--- src/rtl/audio_sample_fifo.sv ---
// rtl/audio_sample_fifo.sv - stereo sample FIFO between mixer and I2S, popped on divided LRCLK rises
module audio_sample_fifo #(
  parameter int WIDTH         = 24,
  parameter int DEPTH         = 16,
  parameter int DIV           = 1,
  parameter bit UNDERRUN_HOLD = 1'b1
) (
  input  logic                    clk,
  input  logic                    rst,
  input  logic                    lrclk,
  input  logic                    in_valid,
  output logic                    in_ready,
  input  logic [WIDTH-1:0]        in_l,
  input  logic [WIDTH-1:0]        in_r,
  output logic [WIDTH-1:0]        out_l,
  output logic [WIDTH-1:0]        out_r,
  output logic                    sample_tick,
  output logic [$clog2(DEPTH):0]  level,
  output logic                    underrun,
  output logic [15:0]             underrun_count,
  input  logic                    clr_stats
);

  localparam int AW = $clog2(DEPTH);
  localparam int LW = AW + 1;
  localparam int CW = (DIV > 1) ? $clog2(DIV) : 1;
  localparam logic [CW-1:0] CNT_LAST   = CW'(DIV - 1);
  localparam logic [LW-1:0] FULL_LEVEL = LW'(DEPTH);

  logic [2*WIDTH-1:0] mem [DEPTH];
  logic [AW-1:0]      wr_ptr;
  logic [AW-1:0]      rd_ptr;
  logic [CW-1:0]      cnt;
  logic               s1, s2, s3;
  logic               rise, pop, push, empty;

  assign rise     = s2 & ~s3;
  assign pop      = rise && (cnt == CNT_LAST);
  assign empty    = (level == '0);
  assign in_ready = (level != FULL_LEVEL);
  assign push     = in_valid & in_ready;

  // Bring LRCLK into the clk domain; preset high so lrclk already high at reset release is not an edge
  always_ff @(posedge clk) begin
    if (rst) begin
      s1 <= 1'b1;
      s2 <= 1'b1;
      s3 <= 1'b1;
    end else begin
      s1 <= lrclk;
      s2 <= s1;
      s3 <= s2;
    end
  end

  // Count LRCLK rises so that only every DIV-th rise produces a pop
  always_ff @(posedge clk) begin
    if (rst) begin
      cnt <= '0;
    end else if (rise) begin
      if (cnt == CNT_LAST) cnt <= '0;
      else                 cnt <= cnt + CW'(1);
    end
  end

  // Sample storage; no reset needed because level gates every read
  always_ff @(posedge clk) begin
    if (push) mem[wr_ptr] <= {in_l, in_r};
  end

  // Pointers, fill level and the registered output pair
  always_ff @(posedge clk) begin
    if (rst) begin
      wr_ptr      <= '0;
      rd_ptr      <= '0;
      level       <= '0;
      out_l       <= '0;
      out_r       <= '0;
      sample_tick <= 1'b0;
    end else begin
      sample_tick <= pop;
      if (push) wr_ptr <= wr_ptr + AW'(1);
      if (pop) begin
        if (!empty) begin
          {out_l, out_r} <= mem[rd_ptr];
          rd_ptr         <= rd_ptr + AW'(1);
        end else if (!UNDERRUN_HOLD) begin
          out_l <= '0;
          out_r <= '0;
        end
      end
      if (push && !(pop && !empty))      level <= level + LW'(1);
      else if (!push && (pop && !empty)) level <= level - LW'(1);
    end
  end

  // Underrun statistics; a clear wins over an increment in the same cycle
  always_ff @(posedge clk) begin
    if (rst || clr_stats) begin
      underrun       <= 1'b0;
      underrun_count <= '0;
    end else if (pop && empty) begin
      underrun <= 1'b1;
      if (underrun_count != 16'hFFFF) underrun_count <= underrun_count + 16'd1;
    end
  end

endmodule

--- config.mk ---
export PLATFORM = asap7
export DESIGN_NAME = audio_sample_fifo
export DESIGN_NICKNAME = d
export VERILOG_FILES = /design/src/rtl/audio_sample_fifo.sv
export SDC_FILE = /design/constraint.sdc
export NUM_CORES = 1
export LEC_CHECK = 0
export ABC_AREA = 1
export BUFFER_PORTS_ARGS = -buffer_cell BUFx2_ASAP7_75t_R
export CAP_MARGIN = 20
export CORE_MARGIN = 1
export CORE_UTILIZATION = 60
export CORNER = WC
export CTS_BUF_LIST = BUFx2_ASAP7_75t_R BUFx4_ASAP7_75t_R BUFx8_ASAP7_75t_R
export DETAILED_ROUTE_END_ITERATION = 8
export GPL_TIMING_DRIVEN = 0
export PLACE_DENSITY = 0.83
export SLEW_MARGIN = 20
export SYNTH_ARGS = -nofsm -noshare
export SYNTH_HDL_FRONTEND = slang
export SYNTH_SLANG_ARGS = --single-unit
--- constraint.sdc ---
# times in ps, capacitances in fF
create_clock -name clk -period 570 [get_ports clk]
set_clock_uncertainty 10 [all_clocks]
set_input_delay 28.5 -clock clk [delete_from_list [all_inputs] [get_ports clk]]
set_output_delay 28.5 -clock clk [all_outputs]
set_load 1 [all_outputs]
==> metrics.md, run 1 <==
| Metric | Value |
|---|---|
| FF-to-FF Start | `rd_ptr[0]` |
| H-tree levels | `3` |
| Synth Warn # | `1` |
| Cells after Synth | `4,258` |
| Die area | `1049 um2` |
| Clk network pwr share | `0.318` |
| Net Count, Synth | `4,312` |
| Combinational power share | `0.174` |
| CTS clk-pin slew, worst paths | `24 ps` |
| Clock Tree Root | `BUFx8` |
| IO Pins | `125` |
| Ys async rst share | `0` |
| Worst-Skew Late Latency | `143 ps` |
| RSZ-0062 raised after global routing | `yes` |
| R2R Path End | `out_r[9]` |
| Share of the synthesized area in compound gates (AO/OA/AOI/OAI) | `0.3041` |
| M4 routed WL | `3384 um` |
| Max FO, Critical Path | `10` |
| Max Fclk | `1732 MHz` |
| Switching Power | `0.9264 mW` |
| Max-slew headroom | `0.2939` |
| DRT M2 WL | `5066 um` |
| Vias per cell | `8.679` |
| Initial Util | `0.6036` |
| Critical Path Most Common Cell | `BUFx3` |
| Lkg Pwr | `7837 nW` |
| Register bit count reported by yosys | `850` |
| R2r setup slk | `-7 ps` |
| Setup WS pre-CTS | `-100.2 ps` |
| Failing checks | `setup timing` |
| Routed vias | `43.81k` |
| DIE HEIGHT | `32.38 um` |
| Fin crit period | `577.5 ps` |
| Share of cells above drive strength 1 | `0.2635` |
| Port bufs | `123` |
| Simple-gate share of the synthesized area | `0.1721` |
| M3 WL | `8196 um` |
| Fillcell total | `4,444` |
| WS Path Type | `register to register` |
| Cts bufs inserted | `100` |
| Max Cap Viol | `0` |
| Largest net degree at the start of global routing | `13` |
| Crit path launch type | `register` |
| Number of DRC markers in iteration 0 | `945` |
| Core Util, Final | `0.6693` |
| CP Cell Sequence | `BUFx2 -> INVx3 -> NOR2x2 -> INVx1 -> BUFx3 -> BUFx3 -> OA211x2 -> AOI221x1 -> NOR2x1 -> AOI21x1` |
| Post-DP HPWL | `11,980 um` |
| Int Pwr | `2.758 mW` |
| Netlist cell types | `33` |
| Worst Reg-to-Reg Cells | `10` |
| Status | `finished with violations` |
| Most common cell after layout, fill and taps aside | `AO21x1` |
| Worst-margin pin slew | `225.9 ps` |
| Gpl congestion | `0.6555` |
| Antenna Nets Post-Route | `0` |
| Min-Delay Path Class | `input port to register` |
| Xor and xnor area share after synthesis | `0.003764` |
| Clock sinks | `850` |
| Reg power frac | `0.508` |
| Largest stage delay, worst path | `74 ps` |
| Critical path's slowest cell | `DFFHQNx1` |
| First-pass GRT wire length | `24,190 um` |
| Syn Area/Cell | `0.1301 um2` |
| Grt ovf | `0` |
| CTS max path bufs | `3` |
| Vias in the first global route | `37.48k` |
| All-Layer GR Usage | `0.1963` |
| CP required | `672 ps` |
| Final Hold Viols | `0` |
| Area growth syn-to-layout | `10.88%` |
| Clock tree from TritonCTS | `done` |
| Main combinational cell family by area after synthesis | `compound AO/OA/AOI/OAI gates` |
| Worst VDD drop | `2897 uV` |
| Pins Over Slew Limit | `0` |
| Diodes inserted | `0` |
| Net Sw Frac | `0.2509` |
| CP Launch Point | `rd_ptr[0]` |
| Rows | `112` |
| Adder-cell share of the synthesized area | `0.0006054` |
| Die span in x | `32.38 um` |
| Commonest register cell after synthesis | `DFFHQNx1` |
| First drt pass iteration count | `5` |
| P per Cell Area | `6011 nW/um2` |
| CP Data Arrival Time | `680 ps` |
| Setup crit end kind | `register` |
| Sequential share of the synthesized area | `0.4475` |
| Core Region | `917.7 um2` |
| # DRC | `0` |
| Final worst slack | `-7.481 ps` |
| Area of the mapped netlist | `553.9 um2` |
| Tcrit/Tclk final | `1.013` |
| Layout Nets | `4,745` |
| Critical Path Sink | `out_r[9]` |
| Most frequent cells in the layout | `AO21x1, DFFHQNx1, NOR2x1` |
| Drt total wl | `17,660 um` |
| WL per Instance | `3.498 um` |
| Final number of setup-violating endpoints | `3` |
-- worst max-delay path, delay by kind of cell (launching register included) --
kind / cells / cell delay (ps)
buf+inv: 5 / 241
compound gates: 3 / 125
simple gates: 2 / 86
flops: 1 / 74
-- worst min-delay path by stage --
stage | depth (start not counted) | startpoint | end
finish | 5 | in_l[14] | mem[13][38]
global route | 5 | in_l[7] | mem[13][31]
CTS | 5 | in_r[20] | mem[14][20]
detailed placement | 1 | s1 | s2
global placement | 2 | lrclk | s1
floorplan | 1 | in_r[0] | mem[10][0]
-- Yosys cell counts, types with 13 or more instances --
library cell,n,area share
AO21x2,42,0.0077
OA211x2,28,0.0059
OAI21x1,60,0.013
BUFx3,65,0.010
NOR2x1,786,0.12
DFFHQNx1,850,0.45
INVx1,204,0.016
OA21x2,236,0.043
AOI22x1,15,0.0039
AO21x1,1099,0.17
AND2x2,16,0.0025
AND3x1,22,0.0035
BUFx4f,30,0.0063
OR3x1,106,0.017
AOI21x1,215,0.045
AOI221x1,14,0.0052
NAND2x1,133,0.021
XOR2x2,13,0.0038
BUFx2,269,0.035
-- power by group through the flow --
stage               sequential (mW)  combinational [mW]  clock [mW]
floorplan                      1.90               0.529           0
global placement               1.91               0.596           0
detailed placement             1.91               0.603           0
CTS                            1.87               0.627        1.16
global route                   1.88               0.663        1.21
finish                         1.87               0.642        1.18
-- timing repair --
item                                    4_1_cts  5_1_grt
gates resized for setup                      18       33
pin swaps                                     1        3
endpoints found under the setup margin      774      446
setup buffers                                 4       20
endpoints found under the hold margin       778        1
hold buffers                                182        1
cloned                                        0        2
-- cells by family (layout without fill, tap and decap cells) --
| group | Yosys count | count (layout) |
|---|---|---|
| AOI/OAI and AO/OA | 1728 | 1728 |
| xor gates and xnor gates | 13 | 13 |
| adders and majority gates | 2 | 2 |
| buffers and inverters | 585 | 1094 |
| DFF | 850 | 850 |
| and+or+nand+nor | 1080 | 1080 |
-- registers in the layout, indices dropped and copies added, names as in the netlist, 4 cells and up --
register and flops:
mem 768, level 5, underrun_count 16, wr_ptr 4
out_l 24, rd_ptr 4, out_r 24
-- final cells by class --
cell class,instances,area (um2),share of cell area
Buffer,377,31.49,0.05127
Clock buffer,168,26.13,0.04254
Clock inverter,10,0.6415,0.001044
Inverter,207,9.156,0.01491
Multi-Input combinational cell,2823,266.4,0.4337
Sequential cell,850,247.9,0.4035
Tap cell,281,8.194,0.01334
Timing Repair Buffer,332,24.35,0.03964
-- through the flow --
stage / hold WS, ps / power (mW) / cell area, um2 / std cells / TNS (ps)
2_1_floorplan: 31.22 / 2.427 / 553.9 / 4258 / 0
3_3_place_gp: 60.09 / 2.509 / 571.1 / 4662 / -29284
3_5_place_dp: 59.76 / 2.518 / 571.1 / 4662 / -33093
4_1_cts: 0.5030 / 3.657 / 611.7 / 5026 / 0
5_1_grt: 0.3307 / 3.754 / 614.2 / 5048 / -147.0
6_report: 6.003 / 3.692 / 614.2 / 5048 / -7.816
-- per-layer routing --
metal  up-vias  track usage  part of all wire
M1       15100            -                 -
M2       23420       0.4240              0.29
M3        4585       0.3909              0.46
M4         644      0.08450              0.19
M5          54      0.06386             0.053
M6           8     0.001423            0.0038
M7           -    0.0006911           0.00051
Note: power is estimated with default switching activity, not from simulation.
==> run 2, diff against run 1 <==
Settings changed: ABC_AREA 1 to not set, CORE_UTILIZATION 60 to 64, PLACE_DENSITY 0.83 to 0.88.
==> run 2 against run 1 <==
The run still ends with setup timing unresolved. Sequential share of layout area down 0.24 points. Sequential cell count is the same. Total power down 3.9%. Fmax is essentially flat. Cell count rose by 2.4%. Synthesized area is 1.3% higher. Synthesized cell count is 3.4% higher. Hold slack got worse by 0.88 ps. Cell area grew 0.60%. Die area shrank 4.8%. Critical endpoint is now out_l[12].
==> metrics.md, run 2 <==
| Metric | Value |
|---|---|
| Max FO, Critical Path | `10 (unchanged)` |
| Largest register FFs | `768 (unchanged)` |
| Most frequent cells after synthesis | `DFFHQNx1, NAND2x1, NOR2x1 (was AO21x1, DFFHQNx1, NOR2x1)` |
| Sequential share of the synthesized area | `0.4419 (was 0.4475)` |
| Fillcell total | `4,191 (was 4,444)` |
| Grt ovf | `0 (unchanged)` |
| CP Data Arrival Time | `683 ps (was 680 ps)` |
| Die area | `998.7 um2 (was 1049 um2)` |
| Die span in x | `31.60 um (was 32.38 um)` |
| # DRC | `0 (unchanged)` |
| Diodes inserted | `0 (unchanged)` |
| Int Pwr | `2.666 mW (was 2.758 mW)` |
| Top flop regs | `mem (768), out_l (24), out_r (24) (unchanged)` |
| Final number of setup-violating endpoints | `13 (was 3)` |
| Register bit count reported by yosys | `850 (unchanged)` |
| Antenna Nets Post-Route | `0 (unchanged)` |
| Synth Warn # | `1 (unchanged)` |
| Clock Tree Root | `BUFx8 (unchanged)` |
| Final Hold Viols | `0 (unchanged)` |
| Cell with the most instances after synthesis | `DFFHQNx1 (was AO21x1)` |
| Area share of the largest cell type after synthesis | `0.4419 (was 0.4475)` |
| Tcrit/Tclk final | `1.012 (was 1.013)` |
| Setup TNS | `-27.74 ps (was -7.816 ps)` |
| CTS clk-pin slew, worst paths | `22 ps (was 24 ps)` |
| Post-DP HPWL | `10,390 um (was 11,980 um)` |
| Port bufs | `123 (unchanged)` |
| Cts bufs inserted | `99 (was 100)` |
| All-Layer GR Usage | `0.1811 (was 0.1963)` |
| CP required | `676 ps (was 672 ps)` |
| Max Cap Viol | `0 (unchanged)` |
| Clock tree from TritonCTS | `done (unchanged)` |
| Vias in the first global route | `37.39k (was 37.48k)` |
| M3 WL | `7326 um (was 8196 um)` |
| Core Region | `869.3 um2 (was 917.7 um2)` |
| Most common cell after layout, fill and taps aside | `DFFHQNx1 (was AO21x1)` |
| Commonest register cell after synthesis | `DFFHQNx1 (unchanged)` |
| P per Cell Area | `5740 nW/um2 (was 6011 nW/um2)` |
| Yosys top cell by area | `DFFHQNx1 (unchanged)` |
| Combinational power share | `0.174 (about the same)` |
| Max-slew headroom | `0.5728 (was 0.2939)` |
| Net Sw Frac | `0.2462 (was 0.2509)` |
| Failing checks | `setup timing (unchanged)` |
| Initial Util | `0.6452 (was 0.6036)` |
| M4 routed WL | `2936 um (was 3384 um)` |
| Cell area after layout | `617.9 um2 (was 614.2 um2)` |
| Share of cells above drive strength 1 | `0.3557 (was 0.2635)` |
| Setup crit end kind | `register (unchanged)` |
| Layout Nets | `4,877 (was 4,745)` |
| Ys async rst share | `0 (unchanged)` |
| First-pass GRT wire length | `22,110 um (was 24,190 um)` |
| Drt total wl | `15,510 um (was 17,660 um)` |
| RSZ-0062 raised after global routing | `yes (unchanged)` |
| Final worst slack | `-7.090 ps (was -7.481 ps)` |
| Hold Crit Depth | `5 (unchanged)` |
| Area of the mapped netlist | `560.8 um2 (was 553.9 um2)` |
| Xor and xnor area share after synthesis | `0.003146 (was 0.003764)` |
| Main combinational cell family by area after synthesis | `compound AO/OA/AOI/OAI gates (unchanged)` |
| Status | `finished with violations (unchanged)` |
| Switching Power | `0.8733 mW (was 0.9264 mW)` |
| Lkg Pwr | `7735 nW (was 7837 nW)` |
| Synth top area cells | `DFFHQNx1, NAND2x1, NOR2x1 (was DFFHQNx1, AO21x1, NOR2x1)` |
| Rows | `109 (was 112)` |
| R2r setup slk | `-7 ps (about the same)` |
| Worst hold path startpoint | `in_l[13] (was in_l[14])` |
| Routed vias | `42.70k (was 43.81k)` |
| Cells after Synth | `4,402 (was 4,258)` |
| H-tree levels | `3 (unchanged)` |
| Worst Reg-to-Reg Cells | `8 (was 10)` |
| Net Count, Synth | `4,456 (was 4,312)` |
| Most flops, register | `mem (unchanged)` |
| Worst-Skew Late Latency | `143 ps (about the same)` |
| Storage element area | `247.9 um2 (unchanged)` |
| Max Fclk | `1733 MHz (was 1732 MHz)` |
| DIE HEIGHT | `31.60 um (was 32.38 um)` |
| WS Path Type | `register to register (unchanged)` |
| Most frequent cells in the layout | `DFFHQNx1, NAND2x1, BUFx2 (was AO21x1, DFFHQNx1, NOR2x1)` |
| DRT M2 WL | `4688 um (was 5066 um)` |
| CTS max path bufs | `3 (unchanged)` |
| Adder-cell share of the synthesized area | `0.0005979 (was 0.0006054)` |
| Crit path launch type | `register (unchanged)` |
| Reg power frac | `0.513 (was 0.508)` |
| Simple-gate share of the synthesized area | `0.2131 (was 0.1721)` |
| Netlist cell types | `31 (was 33)` |
| FF-to-FF Start | `level[3] (was rd_ptr[0])` |
| IO Pins | `125 (unchanged)` |
| Min-Delay Path Class | `input port to register (unchanged)` |
| Gpl congestion | `0.6362 (was 0.6555)` |
| Largest net degree at the start of global routing | `14 (was 13)` |
| Worst-margin pin slew | `136.7 ps (was 225.9 ps)` |
| First drt pass iteration count | `5 (unchanged)` |
| Pins Over Slew Limit | `0 (unchanged)` |
| Clk network pwr share | `0.313 (was 0.318)` |
| WL per Instance | `3.001 um (was 3.498 um)` |
| Area of the multi-input gates | `260.0 um2 (was 266.4 um2)` |
| Area growth syn-to-layout | `10.17% (was 10.88%)` |
| Share of the synthesized area in compound gates (AO/OA/AOI/OAI) | `0.2464 (was 0.3041)` |
| Worst VDD drop | `2845 uV (was 2897 uV)` |
| Placed Area | `577.8 um2 (was 571.1 um2)` |
| CP Launch Point | `level[3] (was rd_ptr[0])` |
| Number of DRC markers in iteration 0 | `1,125 (was 945)` |
| Syn Area/Cell | `0.1274 um2 (was 0.1301 um2)` |
| Vias per cell | `8.262 (was 8.679)` |
| Fin crit period | `577.1 ps (was 577.5 ps)` |
| Clock sinks | `850 (unchanged)` |
## run 2: worst paths after layout
path,endpoint
min reg2reg,s2
max,out_l[12]
max reg2reg,out_l[12]
min,mem[12][37]
## run 2: worst max-delay path, cell delays in order, from the launching register on
cell      delay, ps
DFFHQNx1        102
AND5x2           70
OR3x1            52
BUFx6f           31
BUFx2            45
BUFx2            68
BUFx2            84
NAND2x1          35
AND3x1           43
## run 2: power by group through the flow
stage	Clock, mW	Sequential [mW]	Combinational [mW]
2_1_floorplan	0	1.85	0.514
3_3_place_gp	0	1.86	0.571
3_5_place_dp	0	1.86	0.581
4_1_cts	1.10	1.82	0.604
5_1_grt	1.14	1.83	0.641
6_report	1.11	1.82	0.616
## run 2: layout make-up
cell class	count	share of cell area
plain buffers	397	0.05345
clock buffers	161	0.03898
clock inverters	12	0.001392
inverters	470	0.03332
multi-input cells	2685	0.4208
flip-flops and latches	850	0.4011
well taps	273	0.01288
repair buffers	320	0.03801
## run 2: cells by family after synthesis
kind of cell	Yosys count
buf+inv	867
flops	850
fa+ha+maj	2
xor+xnor	11
simple gates	1346
compound gates	1326
## run 2: repair_timing
action                     4_1_cts  5_1_grt
hold endpoints to repair       790        9
hold buffers                   178        3
setup endpoints to repair      258      283
resized for setup                7        9
setup buffers                    6       10
pin swaps                        3        4
## run 2: metrics by stage
| step | setup WS, ps | utilization | cells | power, mW | hold slack [ps] |
|---|---|---|---|---|---|
| floorplan | 1.261 | - | 4402 | 2.364 | 31.22 |
| finish | -7.090 | 0.7108 | 5168 | 3.547 | 5.120 |
| CTS | -5.400 | 0.7092 | 5155 | 3.519 | 0.1101 |
| global placement | -42.55 | 0.6647 | 4798 | 2.430 | 58.19 |
| detailed placement | -46.07 | 0.6647 | 4798 | 2.443 | 60.04 |
| global route | -10.29 | 0.7108 | 5168 | 3.615 | 0.7776 |
## run 2: layer usage
| layer | vias to the layer above | track usage |
|---|---|---|
| M7 | - | 0 |
| M6 | 2 | 0.002421 |
| M5 | 30 | 0.03966 |
| M4 | 511 | 0.06866 |
| M3 | 4270 | 0.3663 |
| M2 | 22490 | 0.4088 |
| M1 | 15400 | - |
==> run 3, diff against run 2 <==
Settings changed: CORE_UTILIZATION 64 to 40, CTS_BUF_LIST BUFx2_ASAP7_75t_R BUFx4_ASAP7_75t_R BUFx8_ASAP7_75t_R to BUFx16f_ASAP7_75t_R, PLACE_DENSITY 0.88 to 0.62.
==> run 3 against run 2 <==
Global-route usage is 5.5 points lower. Register-to-register slack improved by 11 ps. Clock power about the same. Count of clock-buffer cells in the layout shrank 103. Sequential cell count did not move. Sequential share of layout area up 0.25 points. Worst setup slack improved by 11 ps. First-iteration DRC count is 0.62% lower. Cell count is 0.60% lower. Total power fell by 1.2%. The run now ends clean. Combinational power is essentially flat. Non-clock buffer count decreased by 24.
==> metrics.md, run 3 (synthesis results as in run 2) <==
| Metric | Value |
|---|---|
| Drt total wl | `17,080 um (was 15,510 um)` |
| Max Cap Viol | `0 (unchanged)` |
| Post-DP HPWL | `11,570 um (was 10,390 um)` |
| WL per Instance | `3.325 um (was 3.001 um)` |
| Worst Reg-to-Reg Cells | `8 (unchanged)` |
| Layout Nets | `4,804 (was 4,877)` |
| Initial Util | `0.4028 (was 0.6452)` |
| Largest register FFs | `768 (unchanged)` |
| Crit path launch type | `register (unchanged)` |
| Largest stage delay, worst path | `90 ps (was 102 ps)` |
| Antenna Nets Post-Route | `0 (unchanged)` |
| Max FO, Critical Path | `10 (unchanged)` |
| Largest net degree at the start of global routing | `24 (was 14)` |
| Diodes inserted | `0 (unchanged)` |
| Worst-margin pin slew | `147.9 ps (was 136.7 ps)` |
| Top flop regs | `mem (768), out_l (24), out_r (24) (unchanged)` |
| Pins Over Slew Limit | `0 (unchanged)` |
| R2r setup slk | `4 ps (was -7 ps)` |
| Port bufs | `123 (unchanged)` |
| Critical Path Sink | `mem[5][24] (was out_l[12])` |
| Number of DRC markers in iteration 0 | `1,118 (was 1,125)` |
| Most common cell after layout, fill and taps aside | `DFFHQNx1 (unchanged)` |
| First-pass GRT wire length | `23,470 um (was 22,110 um)` |
| Cts bufs inserted | `50 (was 99)` |
| # DRC | `0 (unchanged)` |
| Clock Tree Root | `BUFx16f (was BUFx8)` |
| RSZ-0062 raised after global routing | `yes (unchanged)` |
| Lkg Pwr | `7710 nW (was 7735 nW)` |
| CP Cell Sequence | `BUFx6f -> AND4x2 -> AOI21x1 -> BUFx6f -> AND5x2 -> BUFx3 -> BUFx2 -> AO21x1 (was AND5x2 -> OR3x1 -> BUFx6f -> BUFx2 -> BUFx2 -> BUFx2 -> NAND2x1 -> AND3x1)` |
| All-Layer GR Usage | `0.1263 (was 0.1811)` |
| P per Cell Area | `5708 nW/um2 (was 5740 nW/um2)` |
| Tcrit/Tclk final | `0.9935 (was 1.012)` |
| Most flops, register | `mem (unchanged)` |
| Core Region | `1392 um2 (was 869.3 um2)` |
| CTS max path bufs | `3 (unchanged)` |
| Worst VDD drop | `3175 uV (was 2845 uV)` |
| First drt pass iteration count | `5 (unchanged)` |
| CP Data Arrival Time | `650 ps (was 683 ps)` |
| WS Path Type | `register to register (unchanged)` |
| Final total power | `3.505 mW (was 3.547 mW)` |
| Share of cells above drive strength 1 | `0.3402 (was 0.3557)` |
| Clock tree from TritonCTS | `done (unchanged)` |
| IO Pins | `125 (unchanged)` |
| Worst hold path startpoint | `in_valid (was in_l[13])` |
| Max-slew headroom | `0.5379 (was 0.5728)` |
| Setup TNS | `0 ps (was -27.74 ps)` |
| H-tree levels | `2 (was 3)` |
| Clock sinks | `850 (unchanged)` |
| Critical Path Most Common Cell | `BUFx6f (was BUFx2)` |
| Gpl congestion | `0.5967 (was 0.6362)` |
| CP Launch Point | `level[1] (was level[3])` |
| Cell area after layout | `614.1 um2 (was 617.9 um2)` |
| Min-Delay Path Class | `input port to register (unchanged)` |
| Grt ovf | `0 (unchanged)` |
| Most frequent cells in the layout | `DFFHQNx1, NAND2x1, BUFx2 (unchanged)` |
| Rows | `138 (was 109)` |
| Status | `complete, no violations (was finished with violations)` |
| Max Fclk | `1766 MHz (was 1733 MHz)` |
| DIE HEIGHT | `39.44 um (was 31.60 um)` |
| Final number of setup-violating endpoints | `0 (was 13)` |
| FF-to-FF Start | `level[1] (was level[3])` |
| Die area | `1556 um2 (was 998.7 um2)` |
| Die span in x | `39.44 um (was 31.60 um)` |
| Vias per cell | `8.126 (was 8.262)` |
| Final Hold Viols | `0 (unchanged)` |
| Worst-Skew Late Latency | `125 ps (was 143 ps)` |
| CTS clk-pin slew, worst paths | `23 ps (was 22 ps)` |
| R2R Path End | `mem[5][24] (was out_l[12])` |
| Setup crit end kind | `register (unchanged)` |
| Routed vias | `41.74k (was 42.70k)` |
| Fin crit period | `566.3 ps (was 577.1 ps)` |
| CP required | `654 ps (was 676 ps)` |
| Placed Area | `579.9 um2 (was 577.8 um2)` |
| Vias in the first global route | `34.63k (was 37.39k)` |
| Critical path's slowest cell | `AND5x2 (was DFFHQNx1)` |
| Area growth syn-to-layout | `9.486% (was 10.17%)` |
==> run 3: cell count changes in the layout (fill, tap and decap cells not counted), sizes merged <==
cell,before,now
INV,482,505
BUF,878,751
==> run 3: worst min path at each step <==
stage                      end  cells after the start
detailed placement          s2                      1
global placement            s2                      1
floorplan           mem[0][32]                      1
CTS                  wr_ptr[0]                      6
finish               wr_ptr[0]                      6
global route         wr_ptr[0]                      6
==> run 3: routing by layer <==
metal	GRT usage	wire length, um
M5	0.01582	278
M6	0	9
M3	0.2502	7981
M4	0.03448	2041
M2	0.3149	6771
M7	0	0
==> run 3: repair_timing <==
action                                 CTS  global route
endpoints found under the hold margin  774             0
setup buffers                            8             1
hold buffers                           164             0
setup endpoints to repair              491           216
gates resized for setup                  7            21
pin swaps                                3             3
==> run 3: critical path, delay by kind of cell (launching register included) <==
family | cells | cell delay [ps]
buffers and inverters | 4 | 232
AND/OR/NAND/NOR | 2 | 126
AO/OA/AOI/OAI | 2 | 68
flip-flops | 1 | 81
==> run 3: layout make-up <==
class / count / area [um2]
buffer: 397 / 33.23
clock buffer: 58 / 18.60
clock inverter: 35 / 2.231
fill: 7111 / 778.3
inverter: 470 / 20.59
multi-input combinational: 2685 / 259.8
sequential: 850 / 247.9
tap: 346 / 10.09
timing repair buffer: 296 / 21.67
==> run 3: power by group <==
group	total (mW)	internal (mW)	switching [mW]
combinational	0.613	0.366	0.242
sequential	1.82	1.68	0.134
clock	1.08	0.559	0.516
total	3.50	2.61	0.892
==> run 3: per-stage QoR <==
step                      hold WS [ps]  worst slack, ps  cells    util
after CTS                        5.932            1.288   5136  0.4406
after detailed placement         60.66           -47.70   4871  0.4165
after global routing             16.83           -7.426   5137  0.4410
after floorplan                  31.22            1.261   4402       -
final                            21.71            3.687   5137  0.4410
after global placement           58.70           -44.94   4871  0.4165
